## src/rtl/l1_bus_pkg.sv

```systemverilog
// l1_bus_pkg: shared widths and grant/state encodings for the L1-to-MMU bus
package l1_bus_pkg;
  localparam int DEF_ADDR_W = 32;
  localparam int DEF_LINE_W = 256;
  typedef enum logic [1:0] {GNT_NONE = 2'd0, GNT_I = 2'd1, GNT_D = 2'd2} grant_t;
  typedef enum logic [1:0] {IDLE = 2'd0, GRANT_I = 2'd1, GRANT_D = 2'd2} state_t;
endpackage

```

## src/rtl/l1_rr_pick.sv

```systemverilog
// l1_rr_pick: two-way round-robin chooser, a tie goes to the port opposite last_grant
module l1_rr_pick
  import l1_bus_pkg::*;
(
  input  logic   req_i,
  input  logic   req_d,
  input  grant_t last_grant,
  output grant_t grant
);
  // tie-break against the previous winner, otherwise the lone requester wins
  always_comb grant = (req_i && req_d) ? ((last_grant == GNT_I) ? GNT_D : GNT_I) :
                      req_i ? GNT_I : req_d ? GNT_D : GNT_NONE;
endmodule

```

## src/rtl/l1_mmu_arbiter.sv

```systemverilog
// l1_mmu_arbiter: shares the l1mmu refill/writeback port between the I and D caches
module l1_mmu_arbiter
  import l1_bus_pkg::*;
#(
  parameter int ADDR_W = DEF_ADDR_W,
  parameter int LINE_W = DEF_LINE_W,
  parameter int CNT_W  = 16
) (
  input  logic              sys_clk,
  input  logic              rst,
  input  logic              i_req_read,
  input  logic              i_req_write,
  input  logic [ADDR_W-1:0] i_req_addr,
  input  logic [LINE_W-1:0] i_write_data,
  output logic              i_read_done,
  output logic              i_write_done,
  output logic [LINE_W-1:0] i_read_data,
  input  logic              d_req_read,
  input  logic              d_req_write,
  input  logic [ADDR_W-1:0] d_req_addr,
  input  logic [LINE_W-1:0] d_write_data,
  output logic              d_read_done,
  output logic              d_write_done,
  output logic [LINE_W-1:0] d_read_data,
  output logic              mmu_req_read,
  output logic              mmu_req_write,
  output logic [ADDR_W-1:0] mmu_req_addr,
  output logic [LINE_W-1:0] mmu_write_data,
  input  logic              mmu_read_done,
  input  logic              mmu_write_done,
  input  logic [LINE_W-1:0] mmu_read_data,
  output logic              busy,
  output logic [CNT_W-1:0]  i_txn_cnt,
  output logic [CNT_W-1:0]  d_txn_cnt
);
  state_t state, state_nx;
  grant_t last_grant, pick;
  logic   gi, gd, finish, take;
  l1_rr_pick u_pick (
    .req_i     (i_req_read | i_req_write),
    .req_d     (d_req_read | d_req_write),
    .last_grant(last_grant),
    .grant     (pick)
  );
  assign gi     = state == GRANT_I;
  assign gd     = state == GRANT_D;
  assign busy   = gi | gd;
  assign finish = busy & (mmu_read_done | mmu_write_done);
  assign take   = (state == IDLE) & (pick != GNT_NONE);
  // grant from IDLE via the picker, return to IDLE on any MMU done
  always_comb state_nx = (state == IDLE) ? ((pick == GNT_I) ? GRANT_I : (pick == GNT_D) ? GRANT_D : IDLE) :
                         finish ? IDLE : state;
  // state register
  always_ff @(posedge sys_clk) state <= rst ? IDLE : state_nx;
  // capture the winner's request, clear on completion so IDLE drives zeros; write beats read
  always_ff @(posedge sys_clk)
    if (rst || finish) begin
      mmu_req_read   <= 1'b0;
      mmu_req_write  <= 1'b0;
      mmu_req_addr   <= '0;
      mmu_write_data <= '0;
    end else if (take) begin
      mmu_req_write  <= (pick == GNT_I) ? i_req_write : d_req_write;
      mmu_req_read   <= (pick == GNT_I) ? i_req_read & ~i_req_write : d_req_read & ~d_req_write;
      mmu_req_addr   <= (pick == GNT_I) ? i_req_addr : d_req_addr;
      mmu_write_data <= (pick == GNT_I) ? i_write_data : d_write_data;
    end
  // remember the finished grant for round-robin and count completions
  always_ff @(posedge sys_clk)
    if (rst) begin
      last_grant <= GNT_I;
      i_txn_cnt  <= '0;
      d_txn_cnt  <= '0;
    end else if (finish) begin
      last_grant <= gi ? GNT_I : GNT_D;
      i_txn_cnt  <= i_txn_cnt + CNT_W'(gi);
      d_txn_cnt  <= d_txn_cnt + CNT_W'(gd);
    end
  assign i_read_done  = mmu_read_done & gi;
  assign i_write_done = mmu_write_done & gi;
  assign i_read_data  = gi ? mmu_read_data : '0;
  assign d_read_done  = mmu_read_done & gd;
  assign d_write_done = mmu_write_done & gd;
  assign d_read_data  = gd ? mmu_read_data : '0;
endmodule

```

## config.mk

```make
export PLATFORM = asap7
export DESIGN_NAME = l1_mmu_arbiter
export DESIGN_NICKNAME = d
export VERILOG_FILES = /design/src/rtl/l1_bus_pkg.sv /design/src/rtl/l1_rr_pick.sv /design/src/rtl/l1_mmu_arbiter.sv
export SDC_FILE = /design/constraint.sdc
export NUM_CORES = 1
export LEC_CHECK = 0
export ABC_AREA = 1
export BUFFER_PORTS_ARGS = -buffer_cell BUFx3_ASAP7_75t_R
export CAP_MARGIN = 30
export CORE_AREA = 1 1 55.8 56
export CORNER = TC
export DETAILED_ROUTE_END_ITERATION = 12
export DIE_AREA = 0 0 56.8 57
export HOLD_SLACK_MARGIN = 3.0
export PLACE_DENSITY = 0.36
export RECOVER_POWER = 25
export SLEW_MARGIN = 20
export SYNTH_ARGS = -nofsm -noshare
export SYNTH_HDL_FRONTEND = slang
export SYNTH_HIERARCHICAL = 1
export SYNTH_MINIMUM_KEEP_SIZE = 0
export SYNTH_SLANG_ARGS = --single-unit
```

## constraint.sdc

```tcl
# times in ps, capacitances in fF
create_clock -name sys_clk -period 460 [get_ports sys_clk]
set_input_delay 92 -clock sys_clk [delete_from_list [all_inputs] [get_ports sys_clk]]
set_output_delay 92 -clock sys_clk [all_outputs]
set_load 1 [all_outputs]
```

==> summary.txt, run 1 <==
Critical path
  • Worst EP arrival: 393 ps
  • Cell Chain, Critical Path: INVx2, NAND2x2, BUFx12f, NOR2x2, BUFx3
  • Worst reg2reg path depth: 10
  • Worst R2R Setup Slack: 41 ps
  • Slowest CP cell: NOR2x2
  • Maximum fanout along the worst path: 58
  • Worst setup EP type: output pin
  • Crit Path Class: flip-flop to output pin
  • Req. time, crit path: 368 ps
  • CP Launch Type: flip-flop
  • Max stage delay on crit path: 59 ps

Logic synthesis
  • Synth area leaders: DFFHQNx1 (29%), NOR2x1 (15%), OAI21x1 (11%), AOI21x1 (11%), OA21x2 (9.2%)
  • Synth unique cells: 27
  • Syn nets: 3838
  • Mapped Avg Cell Area: 0.108 um^2
  • Top cell type's share of synthesized area: 29.3%
  • Netlist Area Pre-Place: 325 um^2
  • Post-synthesis sequential area ratio: 29.3%
  • Synthesized netlist cell count: 2998
  • Largest area contributor in the netlist: DFFHQNx1
  • Synth Warn #: 33
  • Register bit total from synthesis: 326

Run status
  • Outcome: complete, but fails checks
  • Failing checks: setup timing

Place
  • Dpl hpwl: 27.1 mm
  • Placer Congestion: 0.699
  • Pre-CTS WS: 23.4 ps
  • I/O Buffers: 1678

Timing
  • Minimum clock period: 485 ps
  • Final setup TNS: -97.9 ps
  • Fmax: 2060 MHz
  • Final Hold Fails: 0
  • Setup-failing EPs final: 9
  • Crit share post-route: 105%
  • Relative slew slack: 18.8%
  • Final Skew: 7.51 ps
  • Slew Limit Fails: 0
  • Worst-margin pin slew: 260 ps
  • Post-route setup slack: -24.7 ps

Drt
  • Vias per Instance: 6.74
  • Wire length on M2: 11.3 mm
  • Drt initial violations: 405
  • Drt total wl: 30.0 mm
  • DRT Pass-1 Iters: 4
  • DR WL M4: 6.68 mm
  • DRC: 0
  • Antenna Nets Post-Route: 0
  • Routed length per instance: 5.56 um
  • M3 WL post-DR: 9.74 mm
  • Via count: 36300

Cells and area
  • Layout cell share with drive strength beyond 1: 48.8%
  • Nets: 5598
  • Antenna Cells: 0
  • Commonest non-fill, non-tap cells in the layout: BUFx3 (1483), INVx1 (593), NOR2x1 (554)
  • Final core utilization: 17.0%
  • Layout area overhead: 56.9%
  • Commonest non-fill, non-tap cell in the layout: BUFx3

Clock tree
  • Sink Count: 326
  • H-tree depth: 1
  • Clock transition at the registers of the reported paths: 18 ps
  • Clock tree buffer depth: 3
  • Num CTS Buffers: 24
  • CTS root buf: BUFx16f
  • Clock latency on the worst-skew pair: 90 ps
  • CTS tree: built

Global routing
  • Vias in the first global route: 31800
  • First-pass GRT wire length: 36.2 mm
  • Grt total ovfl: 0
  • Largest net degree at the start of global routing: 60
  • Overall Global Routing Usage: 10.6%

Floorplan
  • Die Y: 57 um
  • Die W: 56.8 um
  • Ports: 1679
  • Placeable Area: 3000 um^2
  • DIE AREA: 3240 um^2
  • Cell Rows: 203
  • Initial core utilization: 10.8%

Power and ir drop
  • Max VDD drop: 5.28 mV
  • Power per Cell Area: 14600 nW/um^2
  • LEAKAGE: 0.504 uW

Flow run
  • Max cap viols: 0

Hold path
  • Cells on Worst Hold Path: 3
  • Worst hold-check path type: primary input to flip-flop
## final cells by class
class | count | area, um^2
clock buffers | 37 | 13.4
well taps | 611 | 17.8
inverters | 601 | 26.5
fillers | 13200 | 2490
multi-input cells | 1851 | 187
flip-flops and latches | 326 | 95.1
clock inverters | 6 | 1.43
repair buffers | 1954 | 169
## critical path, delay by kind of cell, from the launching register on
family	cells	cell delay, ps
flip-flops	1	59
AND/OR/NAND/NOR	2	81
buffers and inverters	3	81
## synthesized netlist by cell type, drive strengths merged
cell,count
DFFHQN,326
INV,601
NOR2,562
OAI21,305
NOR3,6
NAND3,16
AO221,1
OR4,1
AO21,8
AND2,12
AND3,14
AOI211,2
AOI22,1
AOI221,1
NAND2,322
OA21,294
OR3,2
OR2,2
OA211,2
AOI21,300
BUF,220
## through the flow
stage | power [uW] | hold WS (ps) | cell area, um^2 | cells
6_report | 7440 | 22.3 | 510 | 5386
5_1_grt | 7770 | 12.8 | 510 | 5386
4_1_cts | 7640 | 3.04 | 513 | 5385
3_5_place_dp | 6560 | 58.5 | 486 | 5174
3_3_place_gp | 6560 | 57.0 | 486 | 5174
2_1_floorplan | 4620 | 55.1 | 325 | 2998
## path summary, 6_finish.rpt
path | start | end
worst max-delay path | state[0] | i_read_data[225]
worst min-delay path | d_write_data[143] | mmu_write_data[143]
worst max register to register | last_grant[0] | mmu_write_data[9]
worst min register to register | d_txn_cnt[0] | d_txn_cnt[0]
## logic make-up (layout without fill, tap and decap cells)
group / after synthesis / count (layout) / share of synthesized area (%)
DFF: 326 / 326 / 29.3
AOI/OAI and AO/OA: 914 / 914 / 31.5
and+or+nand+nor: 937 / 937 / 25.8
buffers and inverters: 821 / 2598 / 13.4
## flip-flops by register name, summed over array words and instances, names as in the netlist
name,cells
i_txn_cnt,16
mmu_write_data,256
last_grant,2
mmu_req_read,1
state,2
mmu_req_addr,32
d_txn_cnt,16
mmu_req_write,1
## routing by layer
metal	vias to the layer above	GRT usage, %	share of wire [%]
M2	19500	22.0	38
M5	32	4.38	7.1
M4	991	12.4	22
M6	10	0.508	0.48
M1	12700	-	-
M7	-	0	0.0067
M3	3150	14.8	33
## power breakdown
| group | internal, uW | switching (uW) | leakage [uW] | total, uW |
|---|---|---|---|---|
| clock network | 663 | 386 | 0.0227 | 1050 |
| logic | 2000 | 2900 | 0.408 | 4900 |
| registers | 1410 | 81.1 | 0.0731 | 1490 |
| total | 4070 | 3370 | 0.504 | 7440 |
## repair_timing
action | CTS | global route
resized for setup | 3 | 10
setup buffers | 4 | 1
pin swaps | 1 | 1
hold buffers | 164 | 0
setup endpoints to repair | 486 | 72
endpoints found under the hold margin | 165 | 0
Note: power is estimated with default switching activity, not from simulation.
==> inputs of run 2 (changes only) <==
--- a/config.mk
+++ b/config.mk
@@ -6,14 +6,14 @@
 export NUM_CORES = 1
 export LEC_CHECK = 0
 export ABC_AREA = 1
-export BUFFER_PORTS_ARGS = -buffer_cell BUFx3_ASAP7_75t_R
 export CAP_MARGIN = 30
 export CORE_AREA = 1 1 55.8 56
 export CORNER = TC
 export DETAILED_ROUTE_END_ITERATION = 12
 export DIE_AREA = 0 0 56.8 57
+export DONT_BUFFER_PORTS = 1
 export HOLD_SLACK_MARGIN = 3.0
-export PLACE_DENSITY = 0.36
+export PLACE_DENSITY = 0.31
 export RECOVER_POWER = 25
 export SLEW_MARGIN = 20
 export SYNTH_ARGS = -nofsm -noshare
==> run 2 against run 1 <==
  * The run now ends clean
  * Global-route usage decreased by 1.1 points
  * Via count is 20% lower
  * Maximum frequency up 8.5%
  * Combinational power is 18% lower
  * Clock power shrank 8%
  * Largest power group unchanged
  * Clock skew up 2.1 ps
  * Utilization shrank 4.5 points
  * Clock-buffer cell count down 2
  * First-iteration DRC count is 24% higher
==> summary.txt, run 2 (same netlist as run 1, synthesis figures left out) <==
Drt
  • Vias per Instance: 7.59 (+13%)
  • DRT Pass-1 Iters: 4 (unchanged)
  • DR WL M4: 7.02 mm (+5.1%)
  • Drt initial violations: 504 (+24%)
  • Routed length per instance: 7.02 um (+26%)
  • Wire length on M2: 8.91 mm (-21%)
  • Via count: 29200 (-20%)
  • DRC: 0 (unchanged)
  • Drt total wl: 27.0 mm (-9.9%)
  • M3 WL post-DR: 8.62 mm (-12%)
  • Antenna Nets Post-Route: 0 (unchanged)

Critical path
  • Worst setup path startpoint: state[0]
  • Maximum fanout along the worst path: 51 (-12%)
  • CP Capture Point: d_read_data[17]
  • R2r endpoint: mmu_write_data[109]
  • Worst setup EP type: output pin
  • Worst reg2reg path depth: 8 (-2)
  • Worst R2R Setup Slack: 75 ps (+34 ps)
  • Req. time, crit path: 368 ps (about the same)
  • Crit Path Class: flip-flop to output pin
  • Reg-to-Reg Start: state[0]
  • Worst EP arrival: 355 ps (-38 ps)
  • CP Launch Type: flip-flop

Timing
  • Slew Limit Fails: 0 (unchanged)
  • Worst-margin pin slew: 180 ps (-80.1 ps)
  • Fmax: 2240 MHz (+8.5%)
  • Post-route setup slack: 13.3 ps (+38.0 ps)
  • Final setup TNS: 0 ps (+97.9 ps)
  • Setup-failing EPs final: 0 (-9)
  • Final Hold Fails: 0 (unchanged)
  • Final Skew: 9.58 ps (+2.07 ps)
  • RSZ-0062 raised after global routing: false
  • Relative slew slack: 43.8% (+25 points)
  • Crit share post-route: 97.1% (-8.3 points)
  • Minimum clock period: 447 ps (-38.0 ps)

Cells and area
  • Commonest non-fill, non-tap cell in the layout: INVx1
  • Biggest regs: mmu_write_data x256, mmu_req_addr x32
  • Commonest non-fill, non-tap cells in the layout: INVx1 (593), NOR2x1 (533), DFFHQNx1 (324)
  • FILL cells: 12100 (-8.7%)
  • Layout cell share with drive strength beyond 1: 25.0% (-24 points)
  • Antenna Cells: 0 (unchanged)
  • Nets: 4058 (-28%)
  • Layout area overhead: 15.8%
  • Max FFs per register: 256 (unchanged)
  • Top reg by flops: mmu_write_data

Clock tree
  • CTS tree: built
  • Clock tree buffer depth: 3 (unchanged)
  • H-tree depth: 1 (unchanged)
  • Num CTS Buffers: 24 (unchanged)
  • CTS root buf: BUFx16f
  • Sink Count: 326 (unchanged)
  • Clock transition at the registers of the reported paths: 16 ps (about the same)
  • Clock latency on the worst-skew pair: 92 ps (+3 ps)

Hold path
  • Worst hold-check path type: primary input to flip-flop

Floorplan
  • Placeable Area: 3000 um^2 (unchanged)
  • DIE AREA: 3240 um^2 (unchanged)
  • Ports: 1679 (unchanged)
  • Die Y: 57 um (unchanged)
  • Cell Rows: 203 (unchanged)
  • Die W: 56.8 um (unchanged)
  • Initial core utilization: 10.8% (unchanged)

Global routing
  • Grt M4 use: 13.3% (+0.92 points)
  • Global routing M2 resource utilization: 17.3% (-4.7 points)
  • Largest net degree at the start of global routing: 68 (+13%)
  • Overall Global Routing Usage: 9.52% (-1.1 points)
  • GR peak layer: M2
  • Vias in the first global route: 25400 (-20%)
  • First-pass GRT wire length: 32.0 mm (-11%)
  • Grt total ovfl: 0 (unchanged)
  • M3 Resource Use GR: 13.0% (-1.8 points)

Power and ir drop
  • Max VDD drop: 4.06 mV (-23%)
  • Power per Cell Area: 17200 nW/um^2 (+18%)
  • LEAKAGE: 0.297 uW (-41%)

Run status
  • Outcome: completed

Place
  • Placer Congestion: 0.701 (+0.31%)
  • Pre-CTS WS: 39.9 ps (+16.6 ps)
  • Dpl hpwl: 24.3 mm (-10%)
  • I/O Buffers: 0 (-100%)

Flow run
  • Max cap viols: 0 (unchanged)
run 2: timing repair:
action | CTS | global route
setup buffers | 2 | 7
endpoints found under the setup margin | 404 | 214
pin swaps | 0 | 5
endpoints found under the hold margin | 291 | 0
gates resized for setup | 25 | 22
hold buffers | 304 | 0
cloned | 0 | 1
run 2: per-stage QoR:
step	power, uW	instance area, um^2	hold WS (ps)	utilization [%]	instances
after floorplan	4620	325	55.1	-	2998
after global placement	5490	338	57.3	11.3	3489
after detailed placement	5490	338	57.4	11.3	3489
after CTS	6550	374	3.04	12.5	3838
after global routing	6780	376	8.17	12.5	3846
final	6470	376	14.5	12.5	3846
run 2: worst min path at each step:
stage	from	endpoint	slack (ps)	cells after the start
after floorplan	d_txn_cnt[7]	d_txn_cnt[7]	55	1
after global placement	d_txn_cnt[7]	d_txn_cnt[7]	57	1
after detailed placement	d_txn_cnt[7]	d_txn_cnt[7]	57	1
after CTS	i_write_data[4]	mmu_write_data[4]	3	3
after global routing	d_write_data[221]	mmu_write_data[221]	8	2
final	d_write_data[221]	mmu_write_data[221]	14	2
run 2: final cells by class:
class	count	area (um^2)	share of cell area (%)
Clock buffer	35	11.9	3.17
Clock inverter	8	1.06	0.283
Inverter	601	26.5	7.04
Multi-Input combinational cell	1851	188	49.9
Sequential cell	326	95.1	25.3
Tap cell	611	17.8	4.74
Timing Repair Buffer	414	36.1	9.59
run 2: power by group:
part / leakage [uW] / switching [uW] / internal, uW / total [uW]
clock: 0.0201 / 378 / 583 / 962
combinational: 0.204 / 2650 / 1360 / 4010
sequential: 0.0731 / 82.8 / 1410 / 1490
run 2: per-layer routing:
metal / vias to the layer above / share of wire (%)
M7: - / 0.026
M6: 16 / 0.46
M5: 32 / 8.6
M4: 1088 / 26
M3: 3088 / 32
M2: 15400 / 33
M1: 9591 / -
run 2: worst max-delay path: stages, from the launching register on:
cell	delay, ps
DFFHQNx2	66
BUFx3	28
NAND2x2	26
BUFx3	26
BUFx6f	41
NOR2x1	46
==> inputs of run 3 (changes only) <==
--- a/config.mk
+++ b/config.mk
@@ -7,13 +7,13 @@
 export LEC_CHECK = 0
 export ABC_AREA = 1
 export CAP_MARGIN = 30
-export CORE_AREA = 1 1 55.8 56
+export CORE_AREA = 1 1 56 56.2
 export CORNER = TC
 export DETAILED_ROUTE_END_ITERATION = 12
-export DIE_AREA = 0 0 56.8 57
+export DIE_AREA = 0 0 57 57.2
 export DONT_BUFFER_PORTS = 1
 export HOLD_SLACK_MARGIN = 3.0
-export PLACE_DENSITY = 0.31
+export PLACE_DENSITY = 0.3
 export RECOVER_POWER = 25
 export SLEW_MARGIN = 20
 export SYNTH_ARGS = -nofsm -noshare
==> run 3 against run 2 <==
  * Setup slack worse by 7.8 ps
  * Wire length is 3.4% lower
  * Maximum frequency is 1.7% lower
  * Critical endpoint is now d_read_data[117]
==> summary.txt, run 3 (same netlist as run 1, synthesis figures left out) <==
Power and ir drop
  • Overall Power: 6700 uW (+3.6%)
  • LEAKAGE: 0.310 uW (+4.2%)
  • Power per Cell Area: 17300 nW/um^2 (+0.38%)
  • Max VDD drop: 3.71 mV (-8.6%)

Place
  • Dpl hpwl: 23.3 mm (-3.8%)
  • I/O Buffers: 0 (unchanged)
  • Placer Congestion: 0.732 (+4.5%)
  • DP Cell Count: 3496 (+0.20%)

Critical path
  • Maximum fanout along the worst path: 46 (-9.8%)
  • Slowest CP cell: DFFHQNx1
  • Reg-to-Reg Start: last_grant[0]
  • Max stage delay on crit path: 57 ps (-8 ps)
  • Worst setup EP type: output pin
  • Req. time, crit path: 368 ps (about the same)
  • Worst R2R Setup Slack: 34 ps (-41 ps)
  • Worst EP arrival: 362 ps (+8 ps)
  • Worst setup path startpoint: state[0]
  • Cell Chain, Critical Path: BUFx3, NAND2x2, BUFx4f, BUFx12f, NOR2x1
  • CP Launch Type: flip-flop
  • Crit Path Class: flip-flop to output pin

Clock tree
  • H-tree depth: 1 (unchanged)
  • CTS root buf: BUFx16f
  • Clock transition at the registers of the reported paths: 18 ps (about the same)
  • CTS tree: built
  • Clock latency on the worst-skew pair: 96 ps (+4 ps)
  • Num CTS Buffers: 25 (+4.2%)
  • Sink Count: 326 (unchanged)
  • Clock tree buffer depth: 3 (unchanged)

Floorplan
  • Die W: 57 um (+0.35%)
  • Ports: 1679 (unchanged)
  • Initial core utilization: 10.7% (-0.095 points)
  • Placeable Area: 3030 um^2 (+0.89%)
  • Cell Rows: 204 (+0.49%)
  • Die Y: 57.2 um (+0.35%)
  • DIE AREA: 3260 um^2 (+0.70%)

Global routing
  • Grt total ovfl: 0 (unchanged)
  • Global routing M2 resource utilization: 17.4% (+0.072 points)
  • GR peak layer: M2
  • Overall Global Routing Usage: 9.15% (-0.37 points)
  • M3 Resource Use GR: 11.8% (-1.2 points)
  • Vias in the first global route: 26000 (+2.4%)
  • Largest net degree at the start of global routing: 93 (+37%)
  • Grt M4 use: 13.2% (-0.14 points)
  • First-pass GRT wire length: 31.3 mm (-2.3%)

Timing
  • Relative slew slack: 28.3% (-16 points)
  • Final Skew: 17.0 ps (+7.38 ps)
  • RSZ-0062 raised after global routing: true
  • Minimum clock period: 454 ps (+7.77 ps)
  • Fmax: 2200 MHz (-1.7%)
  • Setup-failing EPs final: 0 (unchanged)
  • Worst-margin pin slew: 230 ps (+49.8 ps)
  • Crit share post-route: 98.8% (+1.7 points)
  • Slew Limit Fails: 0 (unchanged)
  • Final Hold Fails: 0 (unchanged)

Drt
  • Antenna Nets Post-Route: 0 (unchanged)
  • Wire length on M2: 9.01 mm (+1.1%)
  • M3 WL post-DR: 7.86 mm (-8.7%)
  • Routed length per instance: 6.50 um (-7.4%)
  • DR WL M4: 6.94 mm (-1.3%)
  • Drt total wl: 26.1 mm (-3.4%)
  • Via count: 29500 (+1.1%)
  • DRT Pass-1 Iters: 5 (+1)
  • DRC: 0 (unchanged)
  • Vias per Instance: 7.36 (-3.0%)
  • Drt initial violations: 348 (-31%)

Cells and area
  • Antenna Cells: 0 (unchanged)
  • Fin cells: 4010 (+4.3%)
  • Multi-input logic area: 188 um^2 (about the same)
  • Nets: 4219 (+4.0%)
  • Commonest non-fill, non-tap cell in the layout: INVx1
  • Max FFs per register: 256 (unchanged)
  • Seq. cell area: 95.1 um^2 (about the same)
  • Commonest non-fill, non-tap cells in the layout: INVx1 (593), NOR2x1 (535), BUFx2 (469)
  • Layout cell share with drive strength beyond 1: 28.4% (+3.5 points)
  • Top reg by flops: mmu_write_data
  • FILL cells: 12300 (+1.9%)
  • Biggest regs: mmu_write_data x256, mmu_req_addr x32
  • Final core utilization: 12.8% (+0.28 points)
  • Layout area overhead: 19.4%

Hold path
  • Hold Crit Start: i_write_data[135]
  • Worst hold-check path type: primary input to flip-flop

Flow run
  • Max cap viols: 0 (unchanged)

Run status
  • Outcome: completed
run 3: cell count changes in the layout (fill, tap and decap cells not counted), moves of 2 or more:
cell,change
CKINVDCx5p33,+2
BUFx10,-2
BUFx3,+6
BUFx16f,-2
BUFx2,+161
NOR2x1,+2
NOR2x2,-2
BUFx24,+2
BUFx6f,-6
run 3: layout make-up:
type,instances,share of cell area [%]
multi-input cells,1851,48.3
flip-flops and latches,326,24.5
clock inverters,9,0.398
repair buffers,574,12.3
inverters,601,6.82
clock buffers,35,3.05
well taps,614,4.61
run 3: metal layers:
layer  share of wire (%)  vias up
M6                  0.45        8
M1                     -     9913
M4                    27     1075
M5                   8.2       28
M3                    30     2969
M7                     0        -
M2                    35    15500
run 3: critical path: cells and delay by family, from the launching register on:
family | cells | cell delay (ps)
buffers and inverters | 3 | 95
flip-flops | 1 | 57
AND/OR/NAND/NOR | 2 | 56
run 3: power breakdown:
group          switching [uW]  internal (uW)
registers                81.4           1410
clock network             382            580
logic                    2710           1530
total                    3180           3520
run 3: worst paths after layout:
path | cells after the start | end
min | 3 | mmu_write_data[135]
max | 5 | d_read_data[117]
max reg2reg | 11 | mmu_write_data[145]
min reg2reg | 1 | d_txn_cnt[7]
run 3: repair_timing:
item / CTS / global route
hold endpoints to repair: 297 / 0
setup endpoints to repair: 376 / 46
gates resized for setup: 29 / 14
setup buffers: 1 / 1
pin swaps: 1 / 2
hold buffers: 467 / 0
run 3: stage by stage:
step	setup TNS (ps)	hold WS (ps)	area, um^2	worst slack, ps
detailed placement	0	57.3	338	17.5
floorplan	0	55.1	325	101
finish	0	22.9	388	5.51
global placement	0	57.1	338	16.8
CTS	-38.1	3.10	387	-5.40
global route	-61.7	13.8	388	-5.13
